--- src/rtl/counter_sched_pkg.sv ---
// Shared encodings for the counter scheduler: FSM states, owner ids, default width.
package counter_sched_pkg;

  localparam int DEF_WIDTH = 8;

  typedef enum logic [1:0] {
    IDLE  = 2'd0,
    GRANT = 2'd1,
    RUN   = 2'd2,
    DONE  = 2'd3
  } state_e;

  localparam logic OWN_A = 1'b0;
  localparam logic OWN_B = 1'b1;

endpackage

--- src/rtl/step_counter.sv ---
// Clearable up-counter; clear beats enable.
module step_counter #(
  parameter int WIDTH = 8
) (
  input  logic             clk,
  input  logic             rst,
  input  logic             clr,
  input  logic             en,
  output logic [WIDTH-1:0] q
);

  // Synchronous reset, then clear, then step.
  always_ff @(posedge clk) begin
    if (rst)      q <= '0;
    else if (clr) q <= '0;
    else if (en)  q <= q + WIDTH'(1);
  end

endmodule

--- src/rtl/counter_scheduler.sv ---
// Round-robin owner of one shared step counter for requesters A and B.
// All outputs decode registered state/owner/count only.
module counter_scheduler
  import counter_sched_pkg::*;
#(
  parameter int WIDTH = DEF_WIDTH
) (
  input  logic             clk,
  input  logic             rst,
  input  logic             req_a,
  input  logic [WIDTH-1:0] len_a,
  input  logic             req_b,
  input  logic [WIDTH-1:0] len_b,
  output logic             gnt_a,
  output logic             gnt_b,
  output logic             done_a,
  output logic             done_b,
  output logic             busy,
  output logic [WIDTH-1:0] count_out
);

  state_e           state, state_nxt;
  logic             owner, owner_nxt;
  logic             last_owner, last_nxt;
  logic [WIDTH-1:0] len_q;
  logic [WIDTH-1:0] count;
  logic             cnt_clr, cnt_en, len_ld;
  logic             own_req;
  logic [WIDTH-1:0] own_len;

  assign own_req = (owner == OWN_B) ? req_b : req_a;
  assign own_len = (owner == OWN_B) ? len_b : len_a;

  step_counter #(.WIDTH(WIDTH)) u_cnt (
    .clk (clk),
    .rst (rst),
    .clr (cnt_clr),
    .en  (cnt_en),
    .q   (count)
  );

  // State, owner and tie-break history registers.
  always_ff @(posedge clk) begin
    if (rst) begin
      state      <= IDLE;
      owner      <= OWN_A;
      last_owner <= OWN_B;
    end else begin
      state      <= state_nxt;
      owner      <= owner_nxt;
      last_owner <= last_nxt;
    end
  end

  // Run length is captured once, on the grant cycle.
  always_ff @(posedge clk) begin
    if (rst)         len_q <= '0;
    else if (len_ld) len_q <= own_len;
  end

  // Next-state, arbitration and counter control. Dropping the owner's
  // request in GRANT/RUN aborts: counter frozen, no done, other side wins next tie.
  always_comb begin
    state_nxt = state;
    owner_nxt = owner;
    last_nxt  = last_owner;
    cnt_clr   = 1'b0;
    cnt_en    = 1'b0;
    len_ld    = 1'b0;
    case (state)
      IDLE: begin
        if (req_a && req_b) begin
          owner_nxt = ~last_owner;
          state_nxt = GRANT;
        end else if (req_a) begin
          owner_nxt = OWN_A;
          state_nxt = GRANT;
        end else if (req_b) begin
          owner_nxt = OWN_B;
          state_nxt = GRANT;
        end
      end
      GRANT: begin
        if (!own_req) begin
          state_nxt = IDLE;
          last_nxt  = owner;
        end else begin
          cnt_clr   = 1'b1;
          len_ld    = 1'b1;
          state_nxt = (own_len == '0) ? DONE : RUN;
        end
      end
      RUN: begin
        if (!own_req) begin
          state_nxt = IDLE;
          last_nxt  = owner;
        end else begin
          cnt_en = 1'b1;
          if (count == len_q - WIDTH'(1)) state_nxt = DONE;
        end
      end
      DONE: begin
        last_nxt  = owner;
        state_nxt = IDLE;
      end
      default: state_nxt = IDLE;
    endcase
  end

  assign busy      = (state != IDLE);
  assign gnt_a     = busy && (owner == OWN_A);
  assign gnt_b     = busy && (owner == OWN_B);
  assign done_a    = (state == DONE) && (owner == OWN_A);
  assign done_b    = (state == DONE) && (owner == OWN_B);
  assign count_out = count;

endmodule

--- config.mk ---
export PLATFORM = ihp-sg13g2
export DESIGN_NAME = counter_scheduler
export DESIGN_NICKNAME = d
export VERILOG_FILES = /design/src/rtl/counter_sched_pkg.sv /design/src/rtl/step_counter.sv /design/src/rtl/counter_scheduler.sv
export SDC_FILE = /design/constraint.sdc
export NUM_CORES = 1
export LEC_CHECK = 0
export BUFFER_PORTS_ARGS = -buffer_cell sg13g2_buf_2
export CAP_MARGIN = 40
export CORE_MARGIN = 20
export CORE_UTILIZATION = 45
export CTS_CLUSTER_DIAMETER = 100
export DETAILED_ROUTE_END_ITERATION = 10
export PLACE_DENSITY = 0.78
export SKIP_CTS_REPAIR_TIMING = 1
export SYNTH_ARGS = -nofsm -noshare
export SYNTH_HDL_FRONTEND = slang
export SYNTH_HIERARCHICAL = 1
export SYNTH_SLANG_ARGS = --single-unit
--- constraint.sdc ---
create_clock -name clk -period 1.1 [get_ports clk]
set_input_delay 0.055 -clock clk [delete_from_list [all_inputs] [get_ports clk]]
set_output_delay 0.055 -clock clk [all_outputs]
set_load 0.1 [all_outputs]
# Word level (Yosys, flattened, before mapping)
# Index checks and enable logic that the tools add are counted.
# Widths: inputs -> output; s select.
[word_totals]
register_bits = 20
out_inout_bits = 13
wordCells = 49
[op_classes]
add_sub_neg = 2
eq_ne = 7
mux = 18
bitwise_logic = 2
reduce_logical = 15
[ops]
columns = ["op", "count"]
rows = [
  ["$mux 2", 6],
  ["$mux 1", 9],
  ["$add 8x1->8 const B", 1],
  ["$eq 8x8->1", 1],
  ["$logic_not 8->1", 1],
  ["$mux 8", 1],
  ["$pmux 2 s4", 1],
  ["$sub 8x1->8 const B", 1],
  ["$reduce_and 2->1", 3],
  ["$logic_and 1x1->1", 5],
  ["$eq 2x2->1 const B", 2],
  ["$ne 4x4->1 const B", 1],
  ["$reduce_bool 2->1", 2],
  ["$reduce_or 2->1", 2],
  ["$ne 3x3->1 const B", 1],
  ["$reduce_bool 3->1", 1],
  ["$eq 2x1->1 const B", 1],
  ["$logic_not 2->1", 1],
  ["$ne 2x2->1 const B", 1],
  ["$not 1->1", 2],
  ["$pmux 1 s2", 1],
]

# Logic depth before layout (Yosys ltp)
# Gate-level depths: netlist (run 1).
[logic_depth]
depth_word = 5
depth_mapped = 8
depth_no_buf = 6

# By module
# The synthesis (run 1) kept the hierarchy.
[modules_own_cells]
columns = ["module", "n_inst", "cells_each", "area_per_inst_um2", "seq_area_each_um2"]
rows = [
  ["counter_scheduler", 1, 135, 1816.1, 587.9],
  ["step_counter", 1, 39, 700.4, 391.9],
]

# Least setup slack after synthesis (run 1)
# No wires, ideal clock.
[synth_timing]
kind = "register to register"
from = "register u_cnt.q[7]"
to = "register state[0]"
setup_time_ns = 0.127
t_arrival_ns = 1.119
required_time_ns = 0.973
slack_ns = -0.146
path_stages_with_launch = 6
n_path_buf = 0
period_less_slack_ns = 1.246
cell_sequence = "dfrbpq_1 -> xor2_1 -> mux2_1 -> mux2_1 -> o21ai_1 -> nor4_2"
[synth_via]
elab_chain_cells = 3
[synth_lines]
columns = ["item", "line", "rtl"]
rows = [
  ["from (decl)", "step_counter.sv:9", "output logic [WIDTH-1:0] q"],
  ["from (signal assigned)", "step_counter.sv:16", "else if (en) q <= q + WIDTH'(1);"],
  ["$eq 8x8->1", "counter_scheduler.sv:99", "if (count == len_q - WIDTH'(1)) state_nxt = DONE;"],
  ["$ne 3x3->1 (no source line)", "-", ""],
  ["$reduce_and 2->1 (no source line)", "-", ""],
  ["to (signal assigned)", "counter_scheduler.sv:49", "state <= state_nxt;"],
  ["to (decl)", "counter_scheduler.sv:22", "state_e state, state_nxt;"],
]
# No other way between the ends.
# A chain may end at the register's enable or synchronous reset.

# Worst setup path after layout (run 1)
[layout_timing]
from = "register owner"
to = "register u_cnt.q[5]"
[layout_lines]
columns = ["item", "line", "rtl"]
rows = [
  ["from (decl)", "counter_scheduler.sv:23", "logic owner, owner_nxt;"],
  ["from (signal assigned)", "counter_scheduler.sv:50", "owner <= owner_nxt;"],
  ["$mux 1", "counter_scheduler.sv:31", "assign own_req = (owner == OWN_B) ? req_b : req_a;"],
  ["$mux 1", "counter_scheduler.sv:94", "if (!own_req) begin"],
  ["$mux 1", "counter_scheduler.sv:70", "case (state)"],
  ["named net cnt_en", "counter_scheduler.sv:27", "logic cnt_clr, cnt_en, len_ld;"],
]
# The timed path passes the listed nets, and every way through them passes these cells.

==> results of run 1 <==
-- final timing paths --
check / to / slack (ns) / cells past startpoint
max reg2reg: u_cnt/q[5] / 0.05 / 8
min reg2reg: len_q[6] / 0.32 / 2
max: u_cnt/q[5] / 0.05 / 8
min: state[1] / 0.03 / 2
-- cell usage in the layout (no fill, tap or decap) --
| cell | Yosys | routed |
|---|---|---|
| a21o_1 | 2 | 2 |
| a21oi_1 | 28 | 27 |
| a21oi_2 | 0 | 1 |
| a221oi_1 | 1 | 1 |
| a22oi_1 | 2 | 2 |
| and2_1 | 2 | 2 |
| and3_1 | 1 | 1 |
| buf_1 | 4 | 17 |
| buf_2 | 0 | 40 |
| buf_4 | 1 | 5 |
| dfrbpq_1 | 20 | 9 |
| dfrbpq_2 | 0 | 11 |
| inv_1 | 5 | 4 |
| inv_2 | 2 | 3 |
| mux2_1 | 2 | 2 |
| mux2_2 | 1 | 1 |
| nand2_1 | 6 | 6 |
| nand2_2 | 2 | 2 |
| nand3_1 | 4 | 4 |
| nand4_1 | 3 | 3 |
| nor2_1 | 22 | 22 |
| nor2_2 | 6 | 6 |
| nor2b_1 | 17 | 16 |
| nor2b_2 | 0 | 1 |
| nor3_1 | 5 | 5 |
| nor3_2 | 2 | 2 |
| nor4_1 | 4 | 4 |
| nor4_2 | 2 | 2 |
| o21ai_1 | 9 | 9 |
| or2_1 | 2 | 2 |
| or3_1 | 5 | 5 |
| tiehi | 2 | 20 |
| xnor2_1 | 6 | 6 |
| xor2_1 | 4 | 4 |
-- metal layers --
layer	part of all wire	up-vias
Metal1	-	737
Metal2	0.61	572
Metal3	0.38	11
Metal4	0.011	0
Metal5	0	-
-- stage by stage --
step / hold WS (ns) / worst slack, ns
2_1_floorplan: 0.158 / 0.0306
5_1_grt: 0.0279 / -0.00476
3_3_place_gp: 0.235 / 0.0403
3_5_place_dp: 0.236 / 0.00839
4_1_cts: 0.0310 / 0.000842
6_report: 0.0307 / 0.0462
-- logic make-up (layout without fill, tap and decap cells) --
| logic type | count (synthesis) | after routing | synth area share |
|---|---|---|---|
| simple gates | 83 | 83 | 0.314 |
| compound gates | 42 | 42 | 0.158 |
| flops | 20 | 20 | 0.389 |
| other cells | 2 | 20 | 0.00577 |
| xor+xnor | 10 | 10 | 0.0577 |
| buf+inv | 14 | 69 | 0.0526 |
| mux | 3 | 3 | 0.0224 |
-- state kept, by name, summed over array words and instances (netlist names) --
signal	flops
len_q	8
u_cnt/q	8
state	2
last_owner	1
owner	1
-- cell usage after synthesis, types with 2 or more instances --
master    instances
nor3_1            5
dfrbpq_1         20
a21oi_1          28
nor2b_1          17
tiehi             2
or2_1             2
xor2_1            4
xnor2_1           6
buf_1             4
or3_1             5
a22oi_1           2
inv_1             5
nor4_1            4
nand4_1           3
nor2_1           22
a21o_1            2
nor2_2            6
mux2_1            2
nor4_2            2
buf_8             2
and2_1            2
nor3_2            2
nand2_1           6
o21ai_1           9
nand3_1           4
inv_2             2
nand2_2           2
-- cell type report --
| cell class | instances | share of cell area |
|---|---|---|
| Inverter | 7 | 0.0138 |
| Clock buffer | 8 | 0.0300 |
| Timing Repair Buffer | 54 | 0.148 |
| Tie cell | 20 | 0.0461 |
| Sequential cell | 20 | 0.318 |
| Multi-Input combinational cell | 138 | 0.445 |
-- power by group through the flow --
stage / Combinational, mW / Sequential, mW / Clock (mW)
final: 0.442 / 1.07 / 0.369
after global placement: 0.419 / 1.08 / 0
after detailed placement: 0.429 / 1.08 / 0
after CTS: 0.430 / 1.07 / 0.380
after floorplan: 0.325 / 1.08 / 0
after global routing: 0.488 / 1.08 / 0.416
-- critical path, cell delays in order (launching register included) --
cell,delay [ns]
dfrbpq_1,0.19
mux2_2,0.16
nand2_2,0.06
inv_2,0.03
nand4_1,0.08
buf_2,0.13
buf_1,0.08
or3_1,0.14
a21oi_1,0.07
==> results.py, run 1 <==
metrics = {
    "outcome": {
        "status": "finished, final reports clean",
    },
    "clock_network": {
        "clk_pin_slew_worst_paths_ns": 0.04,
        "clkLatencyLatePin_ns": 0.19,
        "cts_tree": "built",
        "clock-sinks": 20,
        "cts_root_buf": "buf_4",
        "cts_made_buffers": 5,
        "h-tree-depth": 2,
        "cts_max_path_buffers": 2,
    },
    "routing": {
        "wl_metal2_um": 2970,
        "drt-total-wl_um": 4860,
        "vias": 1320,
        "dr.pass1.iters": 4,
        "dr_wl_metal3_um": 1830,
        "drc": 0,
        "antenna_left": 0,
        "drt-initial-drc-count": 44,
        "viasPerCell": 5.34,
        "wl_per_cell_um": 19.7,
        "wl_metal4_um": 51,
    },
    "yosys": {
        "yosysTopAreaCell": "dfrbpq_1",
        "avgSynthCellArea_um2": 14.5,
        "synth_cell_types": 31,
        "synthTopCellsByArea": "dfrbpq_1, a21oi_1, nor2_1",
        "synth_warnings": 4,
        "yosysSeqAreaShare": 0.389,
        "ys.flop_type": "dfrbpq_1",
        "synth_area_mm2": 0.00252,
        "synth.top_cell.area_share": 0.389,
        "synth_cells": 174,
        "ys_seq_elements": 20,
    },
    "layout": {
        "postLayoutCoreUtil": 0.589,
        "register_area_um2": 1000,
        "area_growth_pct": 25.0,
        "multi_input_area_mm2": 0.00140,
        "final_cells": 247,
        "final_area_mm2": 0.00315,
        "n_fill_cell": 316,
        "drive_gt1_frac": 0.300,
        "insertedDiodeCount": 0,
        "final_nets": 266,
    },
    "pwr": {
        "p_total_mw": 1.88,
        "power_density_mw_per_mm2": 599,
        "power_switching_share": 0.253,
        "power.internal_mw": 1.41,
        "p_leak_nw": 149,
        "ir_drop_mv": 3.33,
        "p_sw_mw": 0.477,
        "power_frac_seq": 0.569,
        "p_comb_frac": 0.235,
        "p_clk_frac": 0.196,
    },
    "worst_setup_path": {
        "required_ns": 1.17,
        "startpoint": "owner",
        "crit_arrival_ns": 1.12,
        "crit_fanout": 8,
        "setup.worst_path.start_class": "flip-flop",
        "cp-end-kind": "flip-flop",
        "worst-setup-path-type": "flip-flop to flip-flop",
        "regToRegStartpoint": "owner",
    },
    "placed_design": {
        "placed_cells": 232,
        "hpwl_um": 3860,
        "gp_congestion": 0.464,
        "place_area_mm2": 0.00298,
        "io_buffers": 32,
    },
    "grt": {
        "grt.metal4_usage": 0.00150,
        "grt_usage": 0.0553,
        "grt_pass1_vias": 1371,
        "grt_start_max_net_pins": 9,
        "antenna_found_initial": 0,
        "grt-ovfl-total": 0,
        "grt_pass1_wl_um": 8040,
        "top_usage_layer": "Metal2",
        "grt_util_metal3": 0.0775,
        "grt_util_metal2": 0.152,
    },
    "run": {
        "max_cap_viol_count": 0,
    },
    "floorplan": {
        "well_tap_count": 0,
        "rows": 19,
        "ios": 33,
        "die_area_mm2": 0.0132,
        "coreArea_mm2": 0.00534,
        "die_y_um": 115,
        "die_x_um": 115,
        "start_util": 0.471,
    },
    "timing": {
        "worstMarginPinSlew_ns": 0.218,
        "skew_ns": 0.00518,
        "finalCriticalPeriod_ns": 1.05,
        "fanout_violations": 0,
        "fmax_mhz": 949,
        "slew_headroom": 0.913,
        "rsz0062_at_grt": "yes",
        "finalSetupTns_ns": 0,
        "final-max-slew-violation-count": 0,
        "fin_crit_sh": 0.958,
        "hold_viol": 0,
        "finalSetupViolCount": 0,
    },
    "min_path": {
        "worstHoldStart": "rst",
        "min_path_type": "primary input to flip-flop",
    },
}
(Power assumes the default switching activity.)
==> run 2, diff against run 1 <==
Settings changed: HOLD_SLACK_MARGIN from default to 0.02, PLACE_DENSITY 0.78 to 0.75.
Clock period 1.1 ns to 1 ns, I/O delays scaled along.
==> run 2 against run 1 <==
Net effect: the run now ends with setup timing unresolved; non-clock buffer count rose by 3; cell count rose by 0.81%; register-to-register slack got worse by 0.11 ns; core utilization rose by 2.1 points; critical endpoint is now u_cnt/q[7].
==> results.py, run 2 (synthesized netlist as in run 1, its figures left out) <==
metrics = {
    "timing": {
        "hold_viol": 0,
        "fin_crit_sh": 1.06,
        "skew_ns": 0.00369,
        "rsz0062_at_grt": "yes",
        "worstMarginPinSlew_ns": 0.219,
        "holdWs_ns": 0.0265,
        "finalSetupViolCount": 5,
        "setup_slack_ns": -0.0608,
        "finalCriticalPeriod_ns": 1.06,
        "slew_headroom": 0.913,
        "fmax_mhz": 943,
        "fanout_violations": 0,
        "final-max-slew-violation-count": 0,
        "finalSetupTns_ns": -0.254,
    },
    "routing": {
        "antenna_left": 0,
        "wl_metal2_um": 2960,
        "viasPerCell": 5.16,
        "wl_metal4_um": 13,
        "dr.pass1.iters": 4,
        "drt-total-wl_um": 4760,
        "wl_per_cell_um": 19.1,
        "dr_wl_metal3_um": 1790,
        "drc": 0,
        "vias": 1286,
        "drt-initial-drc-count": 71,
    },
    "clock_network": {
        "clock-sinks": 20,
        "cts_root_buf": "buf_4",
        "cts_max_path_buffers": 2,
        "clkLatencyLatePin_ns": 0.19,
        "clk_pin_slew_worst_paths_ns": 0.04,
        "cts_made_buffers": 5,
        "h-tree-depth": 2,
        "cts_tree": "built",
    },
    "layout": {
        "drive_gt1_frac": 0.305,
        "mostFrequentLayoutCells": "buf_2, a21oi_1, nor2_1",
        "final_area_mm2": 0.00326,
        "n_fill_cell": 323,
        "reg.largest.list": "len_q: 8 flops, u_cnt/q: 8 flops, state: 2 flops",
        "final_common_cell": "buf_2",
        "postLayoutCoreUtil": 0.610,
        "insertedDiodeCount": 0,
        "final_cells": 249,
        "area_growth_pct": 29.4,
        "final_nets": 269,
    },
    "grt": {
        "grt_start_max_net_pins": 9,
        "antenna_found_initial": 0,
        "grt_pass1_vias": 1340,
        "grt_usage": 0.0534,
        "grt_pass1_wl_um": 7890,
        "grt-ovfl-total": 0,
    },
    "pwr": {
        "p_total_mw": 2.10,
        "p_sw_mw": 0.522,
        "power_switching_share": 0.248,
        "p_comb_frac": 0.257,
        "power.internal_mw": 1.58,
        "power_frac_seq": 0.558,
        "power_density_mw_per_mm2": 645,
        "p_leak_nw": 144,
        "ir_drop_mv": 4.34,
        "p_clk_frac": 0.186,
    },
    "outcome": {
        "violations": "setup timing",
        "status": "complete, but fails checks",
    },
    "floorplan": {
        "die_x_um": 115,
        "well_tap_count": 0,
        "die_y_um": 115,
        "coreArea_mm2": 0.00534,
        "die_area_mm2": 0.0132,
        "start_util": 0.471,
        "ios": 33,
        "rows": 19,
    },
    "min_path": {
        "min_path_type": "primary input to flip-flop",
    },
    "worst_setup_path": {
        "rrSetupSlack_ns": -0.06,
        "startpoint": "owner",
        "reg2reg_to": "u_cnt/q[7]",
        "regToRegStartpoint": "owner",
        "crit_arrival_ns": 1.12,
        "crit_fanout": 8,
        "reg2reg_depth": 7,
        "cp-end-kind": "flip-flop",
        "required_ns": 1.06,
        "cp-endpoint": "u_cnt/q[7]",
        "setup.worst_path.start_class": "flip-flop",
        "worst-setup-path-type": "flip-flop to flip-flop",
    },
    "placed_design": {
        "post-place-ws_ns": -0.0287,
        "hpwl_um": 3880,
        "gp_congestion": 0.483,
        "io_buffers": 32,
        "placed_cells": 240,
        "place_area_mm2": 0.00308,
    },
    "run": {
        "max_cap_viol_count": 0,
    },
}
run 2: cell count changes in the layout (fill, tap and decap cells not counted), sizes merged:
cell  delta
buf      +2
run 2: critical path: stages (launching register included):
cell      delay [ns]
dfrbpq_2        0.19
mux2_2          0.15
nand2_2         0.07
inv_4           0.03
nand4_1         0.14
buf_4           0.14
or3_1           0.14
a21oi_2         0.07
run 2: layer usage:
layer,vias up,share of wire,GRT usage
Metal1,746,-,-
Metal2,536,0.62,0.150
Metal3,4,0.38,0.0733
Metal4,0,0.0027,0
Metal5,-,0,0
run 2: layout make-up:
cell class | instances | area (µm²) | share of cell area
Sequential cell | 20 | 996 | 0.306
Tie cell | 20 | 145 | 0.0446
Multi-Input combinational cell | 138 | 1410 | 0.432
Clock buffer | 7 | 87.1 | 0.0267
Inverter | 7 | 47.2 | 0.0145
Timing Repair Buffer | 57 | 575 | 0.177
run 2: how the worst min path moves through the flow:
| stage | from | end | slack, ns | cells after the start |
|---|---|---|---|---|
| floorplan | rst | last_owner | 0.15 | 2 |
| global placement | rst | len_q[1] | 0.22 | 2 |
| detailed placement | rst | len_q[1] | 0.22 | 2 |
| CTS | rst | len_q[1] | 0.03 | 2 |
| global route | rst | len_q[1] | 0.02 | 2 |
| finish | rst | len_q[1] | 0.03 | 2 |
run 2: power by group through the flow:
stage | registers (mW) | logic (mW) | clock network (mW)
final | 1.17 | 0.540 | 0.390
after global routing | 1.17 | 0.590 | 0.432
after CTS | 1.17 | 0.511 | 0.399
after detailed placement | 1.18 | 0.509 | 0
after global placement | 1.18 | 0.505 | 0
after floorplan | 1.19 | 0.359 | 0
==> run 3, diff against run 2 <==
Settings changed: ABC_AREA from default to 1, PLACE_DENSITY 0.75 to 0.76.
==> run 3 against run 2 <==
Net effect: the run still ends with setup timing unresolved; first-iteration DRC count rose by 11%; core utilization rose by 12 points; worst setup slack got worse by 0.15 ns; maximum frequency shrank 12%; power up 6.1%; non-clock buffer count up 27; critical path depth up 3; clock skew is 0.0058 ns higher; sequential share of layout area shrank 2.7 points; wire length rose by 13%.
==> results.py, run 3 <==
metrics = {
    "floorplan": {
        "well_tap_count": 0,
        "die_y_um": 112,
        "die_x_um": 112,
        "coreArea_mm2": 0.00490,
        "start_util": 0.483,
        "rows": 18,
        "die_area_mm2": 0.0127,
        "ios": 33,
    },
    "clock_network": {
        "h-tree-depth": 2,
        "cts_root_buf": "buf_4",
        "cts_max_path_buffers": 2,
        "clkLatencyLatePin_ns": 0.19,
        "clk_pin_slew_worst_paths_ns": 0.05,
        "cts_made_buffers": 5,
        "clock-sinks": 20,
        "cts_tree": "built",
    },
    "yosys": {
        "synth_cells": 175,
        "synth.top_cell.area_share": 0.414,
        "synth_xor_area_frac": 0.0430,
        "yosysTopAreaCell": "dfrbpq_1",
        "synth_warnings": 4,
        "muxShareOfSynthArea": 0.00767,
        "yosysSeqAreaShare": 0.414,
        "synthTopCellsByCount": "nand2_1, inv_1, dfrbpq_1",
        "avgSynthCellArea_um2": 13.5,
        "yosysMostFrequentCell": "nand2_1",
        "ys_seq_elements": 20,
        "synth_cell_types": 27,
        "synth_area_mm2": 0.00236,
        "ys.flop_type": "dfrbpq_1",
        "yosys.area_share.simple": 0.337,
        "synth_comb_area_leader": "simple AND/OR/NAND/NOR gates",
        "synth_compound_area_frac": 0.123,
        "synthTopCellsByArea": "dfrbpq_1, nand2_1, nor2_1",
    },
    "timing": {
        "worstMarginPinSlew_ns": 0.221,
        "skew_ns": 0.00946,
        "finalSetupViolCount": 15,
        "rsz0062_at_grt": "yes",
        "fmax_mhz": 828,
        "hold_viol": 0,
        "fanout_violations": 0,
        "final-max-slew-violation-count": 0,
        "fin_crit_sh": 1.21,
        "setup_slack_ns": -0.208,
        "finalCriticalPeriod_ns": 1.21,
        "finalSetupTns_ns": -1.17,
        "slew_headroom": 0.912,
    },
    "worst_setup_path": {
        "crit_arrival_ns": 1.29,
        "cp-end-kind": "flip-flop",
        "setup.worst_path.start_class": "flip-flop",
        "cpPeakStageDelay_ns": 0.19,
        "required_ns": 1.08,
        "worst-setup-path-type": "flip-flop to flip-flop",
        "crit_chain": "nor2_2, nand3_1, nor2_2, nand3_1, xor2_1, nor2_2, nand3_1, nand2_1, nand2_2, nor2b_2",
        "cp_slowest_cell": "dfrbpq_2",
        "crit_fanout": 3,
    },
    "layout": {
        "reg.largest.list": "len_q: 8 flops, u_cnt/q: 8 flops, state: 2 flops",
        "final_nets": 302,
        "drive_gt1_frac": 0.378,
        "area_growth_pct": 51.0,
        "insertedDiodeCount": 0,
        "mostFrequentLayoutCells": "buf_1, buf_2, nand2_1",
        "final_common_cell": "buf_1",
    },
    "routing": {
        "vias": 1398,
        "drt-total-wl_um": 5380,
        "antenna_left": 0,
        "viasPerCell": 4.94,
        "wl_per_cell_um": 19.0,
        "drc": 0,
        "dr.pass1.iters": 4,
        "drt-initial-drc-count": 79,
    },
    "outcome": {
        "violations": "setup timing",
        "status": "complete, but fails checks",
    },
    "min_path": {
        "min_path_type": "primary input to flip-flop",
    },
    "pwr": {
        "p_total_mw": 2.23,
        "p_leak_nw": 105,
        "ir_drop_mv": 5.69,
        "power_density_mw_per_mm2": 625,
    },
    "placed_design": {
        "hpwl_um": 4040,
        "io_buffers": 32,
        "gp_congestion": 0.491,
    },
    "grt": {
        "grt_usage": 0.0584,
        "grt_start_max_net_pins": 9,
        "antenna_found_initial": 0,
        "grt_pass1_vias": 1365,
        "grt-ovfl-total": 0,
        "grt_pass1_wl_um": 8100,
    },
    "run": {
        "max_cap_viol_count": 0,
    },
}
run 3: changes by cell type after synthesis, sizes merged, moves of 3 or more:
cell / previous run / this run
inv: 7 / 24
nor2b: 17 / 4
xor2: 4 / 1
nand2b: 0 / 9
nand2: 8 / 32
nand3: 4 / 7
nor2: 28 / 22
o21ai: 9 / 12
a21oi: 28 / 10
nor4: 6 / 2
buf: 7 / 2
a21o: 2 / 6
or3: 5 / 0
nor3: 7 / 11
run 3: cells by family (layout without fill, tap and decap cells):
logic type,after synthesis,count (layout)
AND/OR/NAND/NOR,90,90
XOR/XNOR,7,7
flip-flops,20,20
other,2,20
AO/OA/AOI/OAI,29,29
multiplexers,1,1
buffers and inverters,26,116
run 3: cell type report:
| class | instances | area, µm² |
|---|---|---|
| clock buffer | 8 | 94.3 |
| fill | 244 | 1330 |
| timing repair buffer | 84 | 809 |
| sequential | 20 | 994 |
| multi-input combinational | 127 | 1360 |
| inverter | 24 | 171 |
| tie | 20 | 145 |
run 3: power by group:
part | internal [mW] | total (mW) | switching, mW
registers | 1.16 | 1.18 | 0.0259
logic | 0.277 | 0.641 | 0.364
clock network | 0.218 | 0.409 | 0.191
run 3: routing by layer:
metal   vias to the layer above  wire length (µm)  GRT usage
Metal1                      775                 -          -
Metal2                      599              3350      0.171
Metal3                       24              1880     0.0759
Metal4                        0               147          0
Metal5                        -                 0          0
run 3: path summary, 6_finish.rpt:
| kind | start | to | slack [ns] | depth (start not counted) |
|---|---|---|---|---|
| worst max-delay path | len_q[1] | state[0] | -0.21 | 10 |
| worst min-delay path | rst | state[1] | 0.03 | 2 |
| worst max register to register | len_q[1] | state[0] | -0.21 | 10 |
| worst min register to register | last_owner | last_owner | 0.30 | 2 |
run 3: critical path, delay by kind of cell (launching register included):
kind | cells | cell delay, ns
simple gates | 9 | 0.77
flops | 1 | 0.19
xor+xnor | 1 | 0.14
run 3: stage by stage:
step                      hold WS [ns]  area, µm²  setup slack [ns]  utilization  std cells
after floorplan                  0.170       2550            -0.115            -        193
after global placement           0.219       3160           -0.0974        0.646        267
after detailed placement         0.228       3160            -0.153        0.646        267
after CTS                       0.0231       3260            -0.174        0.665        275
after global routing            0.0296       3570            -0.308        0.729        283
final                           0.0315       3570            -0.208        0.729        283
